### config.mk
export PLATFORM = ihp-sg13g2
export DESIGN_NAME = instr_fetch_unit_flat
export DESIGN_NICKNAME = d
export VERILOG_FILES = /design/src/rtl/instr_fetch_if.sv /design/src/rtl/instr_fetch_unit.sv /design/src/flat_wrapper.sv
export SDC_FILE = /design/constraint.sdc
export NUM_CORES = 1
export LEC_CHECK = 0
export BUFFER_PORTS_ARGS = -buffer_cell sg13g2_buf_2
export CAP_MARGIN = 10
export CORE_ASPECT_RATIO = 1.1
export CORE_MARGIN = 20
export CORE_UTILIZATION = 58
export DETAILED_ROUTE_END_ITERATION = 16
export PLACE_DENSITY = 0.88
export SYNTH_ARGS = -nofsm -noshare
export SYNTH_HDL_FRONTEND = slang
export SYNTH_SLANG_ARGS = --single-unit
### constraint.sdc
create_clock -name clk -period 4.5 [get_ports clk]
set_input_delay 0.225 -clock clk [delete_from_list [all_inputs] [get_ports clk]]
set_output_delay 0.225 -clock clk [all_outputs]
set_load 0.02 [all_outputs]
### src/rtl/instr_fetch_if.sv
// Fetch-unit bus bundle: instruction-memory read port, branch redirect
// input and the valid/ready instruction channel toward decode.
//   master : the fetch unit (drives imem_req/imem_addr and the decode channel)
//   slave  : the environment (memory, branch resolution, decoder)
interface instr_fetch_if #(
  parameter int unsigned ADDR_W  = 32,
  parameter int unsigned INSTR_W = 32
) ();
  localparam int unsigned OPC_W = 6;

  logic               imem_req;
  logic [ADDR_W-1:0]  imem_addr;
  logic               imem_ack;
  logic [INSTR_W-1:0] imem_rdata;
  logic               redirect;
  logic [ADDR_W-1:0]  redirect_pc;
  logic               dec_ready;
  logic               instr_valid;
  logic [INSTR_W-1:0] instr;
  logic [OPC_W-1:0]   opcode;
  logic [ADDR_W-1:0]  pc_out;

  modport master (
    output imem_req, imem_addr, instr_valid, instr, opcode, pc_out,
    input  imem_ack, imem_rdata, redirect, redirect_pc, dec_ready
  );

  modport slave (
    input  imem_req, imem_addr, instr_valid, instr, opcode, pc_out,
    output imem_ack, imem_rdata, redirect, redirect_pc, dec_ready
  );
endinterface

### src/rtl/instr_fetch_unit.sv
// Instruction fetch unit: holds the PC, issues one instruction-memory read at
// a time, registers the returned word and presents {opcode, instr, pc_out} to
// decode under valid/ready. Branch redirects discard in-flight or held work.
// Ports:
//   clk  : rising-edge clock
//   rst  : asynchronous active-high reset
//   bus  : instr_fetch_if.master (imem_req/addr/ack/rdata, redirect/redirect_pc,
//          dec_ready, instr_valid/instr/opcode/pc_out); all outputs registered
module instr_fetch_unit #(
  parameter int unsigned       ADDR_W   = 32,
  parameter int unsigned       INSTR_W  = 32,
  parameter logic [ADDR_W-1:0] RESET_PC = '0,
  parameter int unsigned       PC_STEP  = 4
) (
  input  logic           clk,
  input  logic           rst,
  instr_fetch_if.master  bus
);
  localparam int unsigned OPC_W = 6;

  typedef enum logic [1:0] {
    FETCH = 2'd0,
    WAIT  = 2'd1,
    ISSUE = 2'd2,
    FLUSH = 2'd3
  } state_e;

  state_e             state_q, state_d;
  logic [ADDR_W-1:0]  pc_q, pc_d;
  logic               req_q, req_d;
  logic [ADDR_W-1:0]  addr_q, addr_d;
  logic               valid_q, valid_d;
  logic [INSTR_W-1:0] instr_q, instr_d;
  logic [OPC_W-1:0]   opcode_q, opcode_d;
  logic [ADDR_W-1:0]  pc_out_q, pc_out_d;

  // State and output registers
  always_ff @(posedge clk or posedge rst) begin
    if (rst) begin
      state_q  <= FETCH;
      pc_q     <= RESET_PC;
      req_q    <= 1'b0;
      addr_q   <= RESET_PC;
      valid_q  <= 1'b0;
      instr_q  <= '0;
      opcode_q <= '0;
      pc_out_q <= RESET_PC;
    end else begin
      state_q  <= state_d;
      pc_q     <= pc_d;
      req_q    <= req_d;
      addr_q   <= addr_d;
      valid_q  <= valid_d;
      instr_q  <= instr_d;
      opcode_q <= opcode_d;
      pc_out_q <= pc_out_d;
    end
  end

  // Next-state and next-output logic
  always_comb begin
    state_d  = state_q;
    pc_d     = pc_q;
    req_d    = req_q;
    addr_d   = addr_q;
    valid_d  = valid_q;
    instr_d  = instr_q;
    opcode_d = opcode_q;
    pc_out_d = pc_out_q;

    unique case (state_q)
      FETCH: begin
        if (bus.redirect) begin
          pc_d = bus.redirect_pc;
        end else begin
          req_d   = 1'b1;
          addr_d  = pc_q;
          state_d = WAIT;
        end
      end

      WAIT: begin
        if (bus.imem_ack) begin
          req_d = 1'b0;
          if (bus.redirect) begin
            pc_d    = bus.redirect_pc;
            state_d = FETCH;
          end else begin
            instr_d  = bus.imem_rdata;
            opcode_d = bus.imem_rdata[INSTR_W-1 -: OPC_W];
            pc_out_d = pc_q;
            valid_d  = 1'b1;
            state_d  = ISSUE;
          end
        end else if (bus.redirect) begin
          pc_d    = bus.redirect_pc;
          state_d = FLUSH;
        end
      end

      // Request is still outstanding at the old address; wait it out, then refetch.
      FLUSH: begin
        if (bus.redirect) begin
          pc_d = bus.redirect_pc;
        end
        if (bus.imem_ack) begin
          req_d   = 1'b0;
          state_d = FETCH;
        end
      end

      // Redirect wins over dec_ready: the held instruction is on a dead path.
      ISSUE: begin
        if (bus.redirect) begin
          valid_d  = 1'b0;
          opcode_d = '0;
          pc_d     = bus.redirect_pc;
          state_d  = FETCH;
        end else if (bus.dec_ready) begin
          valid_d  = 1'b0;
          opcode_d = '0;
          pc_d     = pc_q + ADDR_W'(PC_STEP);
          state_d  = FETCH;
        end
      end

      default: state_d = FETCH;
    endcase
  end

  assign bus.imem_req    = req_q;
  assign bus.imem_addr   = addr_q;
  assign bus.instr_valid = valid_q;
  assign bus.instr       = instr_q;
  assign bus.opcode      = opcode_q;
  assign bus.pc_out      = pc_out_q;

endmodule

### src/flat_wrapper.sv
// flat-port wrapper written by rule: the top's interface ports become plain ports
module instr_fetch_unit_flat 
#(
  parameter int unsigned       ADDR_W   = 32,
  parameter int unsigned       INSTR_W  = 32,
  parameter logic [ADDR_W-1:0] RESET_PC = '0,
  parameter int unsigned       PC_STEP  = 4
)
  (clk, rst, bus_imem_req, bus_imem_addr, bus_instr_valid, bus_instr, bus_opcode, bus_pc_out, bus_imem_ack, bus_imem_rdata, bus_redirect, bus_redirect_pc, bus_dec_ready);
  instr_fetch_if #(.ADDR_W(ADDR_W), .INSTR_W(INSTR_W)) bus_i ();
  input  logic clk;
  input  logic rst;
  output wire logic [$bits(bus_i.imem_req)-1:0] bus_imem_req;
  output wire logic [$bits(bus_i.imem_addr)-1:0] bus_imem_addr;
  output wire logic [$bits(bus_i.instr_valid)-1:0] bus_instr_valid;
  output wire logic [$bits(bus_i.instr)-1:0] bus_instr;
  output wire logic [$bits(bus_i.opcode)-1:0] bus_opcode;
  output wire logic [$bits(bus_i.pc_out)-1:0] bus_pc_out;
  input wire logic [$bits(bus_i.imem_ack)-1:0] bus_imem_ack;
  input wire logic [$bits(bus_i.imem_rdata)-1:0] bus_imem_rdata;
  input wire logic [$bits(bus_i.redirect)-1:0] bus_redirect;
  input wire logic [$bits(bus_i.redirect_pc)-1:0] bus_redirect_pc;
  input wire logic [$bits(bus_i.dec_ready)-1:0] bus_dec_ready;
  assign bus_imem_req = bus_i.imem_req;
  assign bus_imem_addr = bus_i.imem_addr;
  assign bus_instr_valid = bus_i.instr_valid;
  assign bus_instr = bus_i.instr;
  assign bus_opcode = bus_i.opcode;
  assign bus_pc_out = bus_i.pc_out;
  assign bus_i.imem_ack = bus_imem_ack;
  assign bus_i.imem_rdata = bus_imem_rdata;
  assign bus_i.redirect = bus_redirect;
  assign bus_i.redirect_pc = bus_redirect_pc;
  assign bus_i.dec_ready = bus_dec_ready;
  instr_fetch_unit #(.ADDR_W(ADDR_W), .INSTR_W(INSTR_W), .RESET_PC(RESET_PC), .PC_STEP(PC_STEP)) u_core (.clk(clk), .rst(rst), .bus(bus_i));
endmodule
After elaboration in Yosys (flattened, before gate mapping). Cells that the tools add are included.

Bits in registers: 138. Bits of input ports: 69. Output and inout bits: 104. Word-level logic and storage cells: 56.

Add/sub/neg operators: 1. Equality and inequality tests: 11. Mux-type cells: 24. Bitwise gates (word level): 1. Reductions and logical operators: 11.

Operators by type and width (count): two-way mux 32 bit (3); one-hot mux 32 bit (2 select lines) (1); adder 32 x 3 -> 32 bit (second input constant) (1); two-way mux 6 bit (4); two-way mux 2 bit (7); one-hot mux 6 bit (2 select lines) (1); != test 2 bit (second input constant) (4); one-hot mux 2 bit (4 select lines) (1); AND reduction 4 bit (2); != test 3 bit (second input constant) (2); AND reduction 3 bit (2); two-way mux 1 bit (5); == test 2 bit (second input constant) (2); != test 2 x 1 -> 1 bit (second input constant) (2); one-hot mux 1 bit (2 select lines) (2); AND reduction 2 bit (2); nonzero test 2 bit (2); OR reduction 3 bit (1); == test 2 x 1 -> 1 bit (second input constant) (1); logical NOT 2 bit (1); OR reduction 2 bit (1); NOT 1 bit (1).

Depth between registers and ports, before layout. Gate-level depths: netlist of run 1.

Word-level depth: 4. Mapped depth: 7.

Worst setup path before layout of run 1. Ideal clock, no wire load.

Path kind: in2reg. Start point: input bus_dec_ready. End point: register u_core.pc_q[17]. Library setup time: 119 ps. Data arrival time: 1055 ps. Path slack: 3326 ps. Stages on the path: 7. Cell sequence: buf_4 nand3b_1 buf_4 or4_2 buf_4 or4_1 nand3_1.

Longest elaborated chain between the ends: 2.

Ends and longest elaborated chain: start: declaration (line flat_wrapper.sv:23) `input wire logic [$bits(bus_i.dec_ready)-1:0] bus_dec_ready;`; != test 3 bit (no source line); AND reduction 2 bit (no source line); end signal: assignment (line instr_fetch_unit.sv:50) `pc_q <= pc_d;`; end: declaration (line instr_fetch_unit.sv:29) `logic [ADDR_W-1:0] pc_q, pc_d;`.

No other way between the ends. A chain may end at the register's enable or synchronous reset.

Worst setup path in the final report of run 1.
Start point: register u_core.state_q[0]. End point: register u_core.instr_q[15] (netlist: u_core.bus.instr[15]).

Longest elaborated chain between the ends: 2.

Ends and longest elaborated chain: start: declaration (line instr_fetch_unit.sv:28) `state_e state_q, state_d;`; start signal: assignment (line instr_fetch_unit.sv:49) `state_q <= state_d;`; == test 2 x 1 -> 1 bit (line instr_fetch_unit.sv:71) `unique case (state_q)`; AND reduction 3 bit (no source line); end signal: assignment (line instr_fetch_unit.sv:54) `instr_q <= instr_d;`; end: declaration (line instr_fetch_unit.sv:33) `logic [INSTR_W-1:0] instr_q, instr_d;`.

No other way between the ends.

==> results of run 1 <==
-- final cells by class --
type / instances / area, um2 / share of cell area, %
repair buffers: 237 / 2120 / 14.7
clock inverters: 10 / 54.4 / 0.377
multi-input cells: 317 / 3880 / 26.9
flip-flops and latches: 138 / 6760 / 46.8
clock buffers: 49 / 1500 / 10.4
inverters: 23 / 125 / 0.866
-- Yosys cell counts, drive strengths merged (7+ instances only) --
cell type,instances,area [um2]
a221oi,10,145
buf,49,591
dfrbpq,138,6760
inv,23,125
mux2,92,1670
nand2,30,221
nand3,28,254
nand4,23,250
nor2,27,196
nor2b,7,63.5
nor3,11,99.8
nor4,11,142
o21ai,35,318
-- worst reg2reg max path: stages (launching register included) --
cell and delay (ns):
dfrbpq_1 0.24, nand2_1 0.12, nor3_1 0.33, buf_1 0.28
buf_1 0.24, buf_1 0.23, mux2_1 0.21
-- power breakdown --
part | switching [mW] | internal, mW
combinational | 0.600 | 0.513
sequential | 0.202 | 2.30
clock | 0.445 | 1.06
-- cells by family after synthesis --
kind of cell	after synthesis	share of synthesized area, %
AND/OR/NAND/NOR	160	13.2
flip-flops	138	59.5
multiplexers	92	14.7
buffers and inverters	72	6.31
AO/OA/AOI/OAI	59	5.48
XOR/XNOR	6	0.767
-- per-stage QoR --
step           util [%]  total power, mW  instance area, um2  setup WS (ns)  hold WS (ns)
2_1_floorplan         -             3.12               11400           1.71         0.295
3_3_place_gp       66.6             3.56               12700           2.70         0.288
3_5_place_dp       66.6             3.61               12700           2.60         0.291
4_1_cts            74.8             5.13               14300           2.76        0.0201
5_1_grt            75.7             5.31               14400           2.54       0.00146
6_report           75.7             5.12               14400           2.72        0.0445
-- layer usage --
| metal | wire length [um] | vias up |
|---|---|---|
| Metal1 | - | 2475 |
| Metal2 | 13600 | 2415 |
| Metal3 | 11500 | 247 |
| Metal4 | 1300 | 0 |
| Metal5 | 0 | - |
-- path summary, 6_finish.rpt --
kind	to	depth (start not counted)	from
worst max-delay path	u_core.bus.instr[15]$_DFFE_PP0P_	6	u_core.state_q[0]$_DFFE_PP0P_
worst min-delay path	u_core.pc_q[5]$_DFFE_PP0P_	3	bus_redirect_pc[5]
worst max register to register	u_core.bus.instr[15]$_DFFE_PP0P_	6	u_core.state_q[0]$_DFFE_PP0P_
min in group asynchronous	u_core.pc_q[26]$_DFFE_PP0P_	2	rst
worst min register to register	u_core.bus.instr[28]$_DFFE_PP0P_	2	u_core.bus.instr[28]$_DFFE_PP0P_
max in group asynchronous	u_core.bus.instr[10]$_DFFE_PP0P_	7	rst
-- timing repair --
action                                 CTS  global route
gates resized for setup                  0             0
hold buffers                             0            10
endpoints found under the hold margin    0            10
setup buffers                            0             0
-- state kept, by name, indices dropped and copies added, names as in the netlist --
signal and cells:
u_core.bus.imem_req 1, u_core.pc_q 32, u_core.state_q 2, u_core.bus.instr_valid 1
u_core.bus.pc_out 32, u_core.bus.imem_addr 32, u_core.bus.opcode 6, u_core.bus.instr 32
==> metrics, run 1 <==
CP max stage delay 0.33 ns; area grow syn2layout 27.2%; R2R Setup Slk 2.72 ns; Inst Count DP 705; row count 38; CP required 4.74 ns; Worst setup EP type flop; HP Class primary input to flop; Leak Pwr 427 nW; WL final 26.4 mm; global route overflow 0; pin count of the biggest net entering global routing 17; Yosys reg bits 138; Post-Layout Cell Count 774; Initial DRC Count 313; mapped cell area 0.0114 mm2; VDD IR-drop max 4.67 mV; die span in y 187 um; Tap Count 0; commonest non-fill, non-tap cell in the layout buf_2; Metal2 Track Usage GR 27.9%; total number of vias 5137; Final period util 39.6%; RSZ-0062 raised after global routing no; initial antenna violation count 0; CP dominant cell by count buf_1; filler cell count in the final layout 716; Syn Nets 596; maximum net fanout on the critical path 7; DP Wirelength 19.2 mm; sequential fraction of the synthesis area 59.5%; cell count after synthesis 527; Via density 6.64; RePlAce Congestion 0.620; Pins Over Slew Limit 0; CP Launch Type flop; clk slew on worst S/H paths 0.03 ns; max-fanout violation count 1; final hold vios 0; share of cells above drive strength 1 29.5%; # nets final 835; GR Util All Layers 10.6%; Final min period 1.78 ns; pwr dens 355 mW/mm2; top_reg_cell synth dfrbpq_1; crit path buf inv count 3; Worst-Skew Late Latency 0.38 ns; # H-tree levels 5; # IOs 173; GRT busiest layer Metal2; Slew HR 67.4%; deepest clock path buffer count 3; Mean Syn Cell Area 21.6 um2; area of the die 0.0324 mm2; global routing usage on Metal4 0.116%; Initial Utilization 59.5%; Slew @ Worst Pin 0.818 ns; violated checks fanout limit; commonest cells after routing, fill and taps aside buf_2 (172), dfrbpq_1 (138), mux2_1 (90); Yosys cell types 34; first-pass GRT wire length 38.4 mm; Fin Clk Skew 0.0246 ns; CTS tree done; fmax 561 MHz; Setup TNS 0 ns; CTS Root Cell buf_8; endpoints failing setup 0; WS Path Type flop to flop; critical path's top delay family buffers and inverters; vias in the first global route 5067; crit-path cells nand2_1 > nor3_1 > buf_1 > buf_1 > buf_1 > mux2_1; Inserted Clock Buffers 49; arrival time at the worst endpoint 2.03 ns; CTS sink cnt 138; # DRC 0; PortBufs 172; outcome finished with violations; Metal3 Use GR 16.2%; total of max-cap violations 0; average wire per standard cell 34.1 um; CP max stage cell nor3_1; Synth Warn # 1; Pre-Repair DR Iteration Count 4; post-route ant nets 0; ANT cells 0; core area 0.0191 mm2; Die Wd 173 um
Power figures use the tool's default switching activity.
==> inputs of run 2 (changes only) <==
ABC_AREA = 1   (was default)
CORE_UTILIZATION = 48   (was 58)
PLACE_DENSITY = 0.78   (was 0.88)
clock period = 1.5 ns   (was 4.5 ns; I/O delays follow)
==> run 2 against run 1 <==
Against the previous run:
- the run ends with fanout limit, setup timing unresolved
- worst setup slack got worse by 3.4 ns
- critical endpoint is now u_core.pc_q[28]$_DFFE_PP0P_
- sequential power increased to 3.1 times the previous value
- largest cell class unchanged
- combinational power grew to 3.6 times the previous value
- via count is 10% higher
- highest routed layer unchanged
- die area is 11% higher
- critical path type unchanged
==> metrics, run 2 <==
share of cells above drive strength 1 26.1%; die span in y 197 um; Cells on Worst Hold Path 4; HP Class primary input to flop; Slew HR 84.1%; CP required 1.73 ns; average wire per standard cell 28.0 um; Worst R2R Path Depth 16; Synth Warn # 1; Inserted Clock Buffers 49; RSZ-0062 raised after global routing yes; cell count after synthesis 581; most instantiated cells after synthesis dfrbpq_1 (138), o21ai_1 (130), nand2_1 (96); PortBufs 172; total of max-cap violations 0; Slew @ Worst Pin 0.398 ns; commonest non-fill, non-tap cell in the layout buf_2; critical path's top delay family simple AND/OR/NAND/NOR gates; # nets final 1023; CP max stage cell dfrbpq_1; placed instance area 0.0129 mm2; Initial Utilization 50.0%; ANT cells 0; Yosys top cell area share 63.0%; # IOs 173; crit-path cells nand2_2 > nor3_2 > nand4_1 > nor3_2 > nand4_1 > nor3_2 > nand4_1 > nor3_2 > nand3_1 > nor3_2 > nand3_1 > buf_1 > buf_1 > o21ai_1 > nand3b_1 > a22oi_1; WS Path Type flop to flop; Yosys reg bits 138; hold wc startpoint bus_redirect_pc[21]; arrival time at the worst endpoint 2.38 ns; outcome finished with violations; VDD IR-drop max 11.0 mV; CP dominant cell by count nor3_2; initial antenna violation count 0; Via density 5.88; Final period util 143%; total number of vias 5653; filler cell count in the final layout 892; WL final 27.0 mm; Reg area 0.00676 mm2; Syn Nets 650; Die Wd 183 um; pin count of the biggest net entering global routing 17; CTS Root Cell buf_8; WHS Endpoint u_core.pc_q[21]$_DFFE_PP0P_; post-route ant nets 0; Fin Clk Skew 0.00805 ns; deepest clock path buffer count 3; pwr dens 1040 mW/mm2; # DRC 0; final hold vios 0; first-pass GRT wire length 40.9 mm; fin util 72.3%; Final min period 2.15 ns; multi-input logic area 0.00339 mm2; sequential fraction of the synthesis area 63.0%; GR Util All Layers 9.97%; violated checks fanout limit, setup timing; CTS sink cnt 138; CP max stage delay 0.19 ns; commonest cells after routing, fill and taps aside buf_2 (182), dfrbpq_1 (138), o21ai_1 (130); maximum net fanout on the critical path 3; Mean Syn Cell Area 18.5 um2; # H-tree levels 5; fin area 0.0155 mm2; Initial DRC Count 303; mapped cell area 0.0107 mm2; largest cells by area after synthesis dfrbpq_1 (63%), o21ai_1 (11%), nand2_1 (6.5%); vias in the first global route 5744; setup ws final -0.651 ns; area of the die 0.0360 mm2; Reg-to-Reg Start u_core.pc_q[3]$_DFFE_PP0P_; largest area contributor in the netlist dfrbpq_1; RePlAce Congestion 0.601; clk slew on worst S/H paths 0.03 ns; Leak Pwr 523 nW; core area 0.0215 mm2; FF-to-FF End u_core.pc_q[28]$_DFFE_PP0P_; row count 40; global route overflow 0; CP Launch Type flop; CTS tree done; area grow syn2layout 44.7%; Pins Over Slew Limit 0; Tap Count 0; Yosys cell types 24; R2R Setup Slk -0.65 ns; Worst-Skew Late Latency 0.36 ns; fmax 465 MHz; DP Wirelength 19.3 mm; Worst setup EP type flop; Pre-Repair DR Iteration Count 4; max-fanout violation count 1; crit path buf inv count 2; top_reg_cell synth dfrbpq_1; most common cell in the netlist dfrbpq_1; endpoints failing setup 18
run 2: cell count changes in the layout (fill, tap and decap cells not counted), sizes merged, moves of 20 or more:
cell / before / now
o21ai: 35 / 130
nand2: 30 / 98
buf: 276 / 343
mux2: 92 / 26
dlygate4sd3: 10 / 60
inv: 33 / 74
nand3: 28 / 6
nand4: 23 / 3
run 2: kinds of logic after synthesis:
family | synth area share, %
XOR/XNOR | 1.22
buffers and inverters | 5.71
AO/OA/AOI/OAI | 15.1
AND/OR/NAND/NOR | 10.7
multiplexers | 4.39
flip-flops | 63.0
run 2: through the flow:
stage	worst slack [ns]	power, mW	std cells	hold slack (ns)	TNS (ns)
3_5_place_dp	-0.645	11.5	826	0.252	-5.40
5_1_grt	-0.842	16.8	962	0.00444	-9.42
2_1_floorplan	-0.948	9.72	581	0.174	-8.42
3_3_place_gp	-0.554	11.3	826	0.248	-4.34
6_report	-0.651	16.1	962	0.0103	-6.45
4_1_cts	-0.606	16.2	962	0.00130	-6.47
run 2: how the worst max path moves through the flow:
| stage | slack, ns | end | cells after the start | startpoint |
|---|---|---|---|---|
| finish | -0.65 | u_core.pc_q[28]$_DFFE_PP0P_ | 16 | u_core.pc_q[3]$_DFFE_PP0P_ |
| detailed placement | -0.64 | u_core.pc_q[30]$_DFFE_PP0P_ | 16 | u_core.pc_q[3]$_DFFE_PP0P_ |
| global placement | -0.55 | u_core.pc_q[31]$_DFFE_PP0P_ | 17 | u_core.pc_q[3]$_DFFE_PP0P_ |
| floorplan | -0.95 | u_core.pc_q[31]$_DFFE_PP0P_ | 18 | u_core.pc_q[3]$_DFFE_PP0P_ |
| global route | -0.84 | u_core.pc_q[28]$_DFFE_PP0P_ | 16 | u_core.pc_q[3]$_DFFE_PP0P_ |
| CTS | -0.61 | u_core.pc_q[30]$_DFFE_PP0P_ | 16 | u_core.pc_q[3]$_DFFE_PP0P_ |
run 2: worst reg2reg max path: cells and delay by family (launching register included):
family / cells / stage delay (ns)
flops: 1 / 0.19
buf+inv: 2 / 0.19
compound gates: 2 / 0.19
simple gates: 12 / 1.46
run 2: where the power goes:
group | internal [mW] | switching [mW]
registers | 7.12 | 0.560
logic | 1.59 | 2.38
clock network | 3.18 | 1.32
run 2: cell type report:
cell class	instances	area share, %
Timing Repair Buffer	354	22.4
Sequential cell	138	43.5
Clock buffer	49	9.68
Inverter	64	2.30
Multi-Input combinational cell	347	21.8
Clock inverter	10	0.350
run 2: layer usage:
metal	routed length, um	global-route usage [%]	part of all wire (%)	vias up
Metal5	0	0	0	-
Metal1	-	-	-	2806
Metal2	14900	26.8	55	2669
Metal4	1180	0.697	4.4	0
Metal3	10900	14.0	40	178
run 2: timing repair:
item / CTS / global route
endpoints found under the hold margin: 66 / 0
pin swaps: 1 / 2
gates resized for setup: 3 / 4
hold buffers: 60 / 0
endpoints found under the setup margin: 15 / 21
setup buffers: 17 / 5
==> inputs of run 3 (changes only) <==
PLACE_DENSITY = 0.84   (was 0.78)
==> run 3 against run 2 <==
Against the previous run:
- global-route usage is 0.50 points higher
- clock-buffer cell count unchanged
- wire length grew 4.1%
- critical path depth unchanged
- first-iteration DRC count is 23% higher
- critical endpoint unchanged
- combinational power about the same
- critical path type unchanged
- clock power is 0.9% higher
- worst hold slack better by 0.0012 ns
- the run still ends with fanout limit, setup timing unresolved
- via count up 0.21%
- cell count rose by 0.21%
==> metrics, run 3 (same netlist as run 2, synthesis figures left out) <==
outcome finished with violations; violated checks fanout limit, setup timing; maximum net fanout on the critical path 3; Initial Utilization 50.0%; pwr dens 1040 mW/mm2; Metal3 WL post-DR 10.7 mm; vias in the first global route 5687; WL final 28.1 mm; post-route ant nets 0; area of the die 0.0360 mm2; Pre-Repair DR Iteration Count 4; CP max stage delay 0.19 ns; overall power 16.3 mW; Tap Count 0; CTS tree done; Reg area 0.00676 mm2; Final min period 2.18 ns; final hold vios 0; average wire per standard cell 29.1 um; endpoints failing setup 14; Leak Pwr 519 nW; total number of vias 5665; fmax 459 MHz; Worst-Skew Late Latency 0.38 ns; clk slew on worst S/H paths 0.03 ns; fin area 0.0156 mm2; Inserted Clock Buffers 49; die span in y 197 um; core area 0.0215 mm2; setup ws final -0.679 ns; total of max-cap violations 0; PortBufs 172; RSZ-0062 raised after global routing yes; CP required 1.75 ns; Worst setup EP type flop; Slew @ Worst Pin 0.357 ns; CP Launch Type flop; placed instance area 0.0129 mm2; CTS Root Cell buf_8; Fin Clk Skew 0.0213 ns; Die Wd 183 um; Via density 5.88; share of cells above drive strength 1 25.7%; WS Path Type flop to flop; commonest non-fill, non-tap cell in the layout buf_2; arrival time at the worst endpoint 2.42 ns; crit-path cells nand2_2 > nor3_2 > nand4_1 > nor3_2 > nand4_1 > nor3_2 > nand4_1 > buf_2 > nor3_2 > nand3_1 > nor3_2 > nand3_1 > buf_2 > o21ai_1 > nand3b_1 > a22oi_1; Slew HR 85.8%; pin count of the biggest net entering global routing 17; CTS sink cnt 138; routed wl Metal4 1.56 mm; crit path buf inv count 2; row count 40; DP Wirelength 18.8 mm; critical path's top delay family simple AND/OR/NAND/NOR gates; Initial DRC Count 372; initial antenna violation count 0; area grow syn2layout 45.4%; # DRC 0; # H-tree levels 5; deepest clock path buffer count 3; commonest cells after routing, fill and taps aside buf_2 (180), dfrbpq_1 (138), o21ai_1 (130); max-fanout violation count 1; ANT cells 0; filler cell count in the final layout 885; Metal2 wire length 15.8 mm; # IOs 173; WHS 0.0115 ns; # nets final 1025; HP Class primary input to flop; Final period util 145%; GR Util All Layers 10.5%; multi-input logic area 0.00339 mm2; CP dominant cell by count nor3_2; RePlAce Congestion 0.583; first-pass GRT wire length 42.4 mm; global route overflow 0; Pins Over Slew Limit 0; VDD IR-drop max 8.74 mV; CP max stage cell dfrbpq_1
## run 3: cell type report
cell class / count / area share (%)
flip-flops and latches: 138 / 43.3
repair buffers: 356 / 22.7
multi-input cells: 347 / 21.7
clock buffers: 49 / 9.63
inverters: 64 / 2.27
clock inverters: 10 / 0.349
## run 3: worst paths after layout
kind | from | endpoint | slack [ns] | cells after the start
min | bus_redirect_pc[14] | u_core.pc_q[14]$_DFFE_PP0P_ | 0.01 | 4
max in group asynchronous | rst | u_core.bus.pc_out[30]$_DFFE_PP0P_ | 0.93 | 5
max reg2reg | u_core.pc_q[3]$_DFFE_PP0P_ | u_core.pc_q[28]$_DFFE_PP0P_ | -0.68 | 16
min in group asynchronous | rst | u_core.bus.instr[16]$_DFFE_PP0P_ | 0.12 | 3
max | u_core.pc_q[3]$_DFFE_PP0P_ | u_core.pc_q[28]$_DFFE_PP0P_ | -0.68 | 16
min reg2reg | u_core.bus.pc_out[29]$_DFFE_PP0P_ | u_core.bus.pc_out[29]$_DFFE_PP0P_ | 0.28 | 2
## run 3: worst register-to-register path: stages (launching register included)
cell and delay [ns]:
dfrbpq_1 0.19, nand2_2 0.06, nor3_2 0.09, nand4_1 0.15, nor3_2 0.11, nand4_1 0.16
nor3_2 0.13, nand4_1 0.13, buf_2 0.11, nor3_2 0.10, nand3_1 0.15, nor3_2 0.11
nand3_1 0.17, buf_2 0.13, o21ai_1 0.10, nand3b_1 0.11, a22oi_1 0.08
## run 3: metal layers
metal | track usage [%] | up-vias
Metal1 | - | 2810
Metal5 | 0 | -
Metal2 | 29.1 | 2623
Metal3 | 14.0 | 230
Metal4 | 0.672 | 2
## run 3: through the flow
stage	instances	TNS, ns	setup WS [ns]	util, %
CTS	961	-5.84	-0.638	72.3
global placement	833	-4.39	-0.559	60.0
floorplan	581	-8.42	-0.948	-
global route	964	-8.24	-0.868	72.7
finish	964	-6.27	-0.679	72.7
detailed placement	833	-5.41	-0.637	60.0
## run 3: power by group
part / switching (mW) / internal, mW
sequential: 0.586 / 7.12
clock: 1.37 / 3.18
combinational: 2.42 / 1.59
## run 3: timing repair
item / 4_1_cts / 5_1_grt
pin swaps: 3 / 5
endpoints found under the hold margin: 67 / 2
setup endpoints to repair: 14 / 19
resized for setup: 2 / 9
setup buffers: 6 / 4
hold buffers: 65 / 2
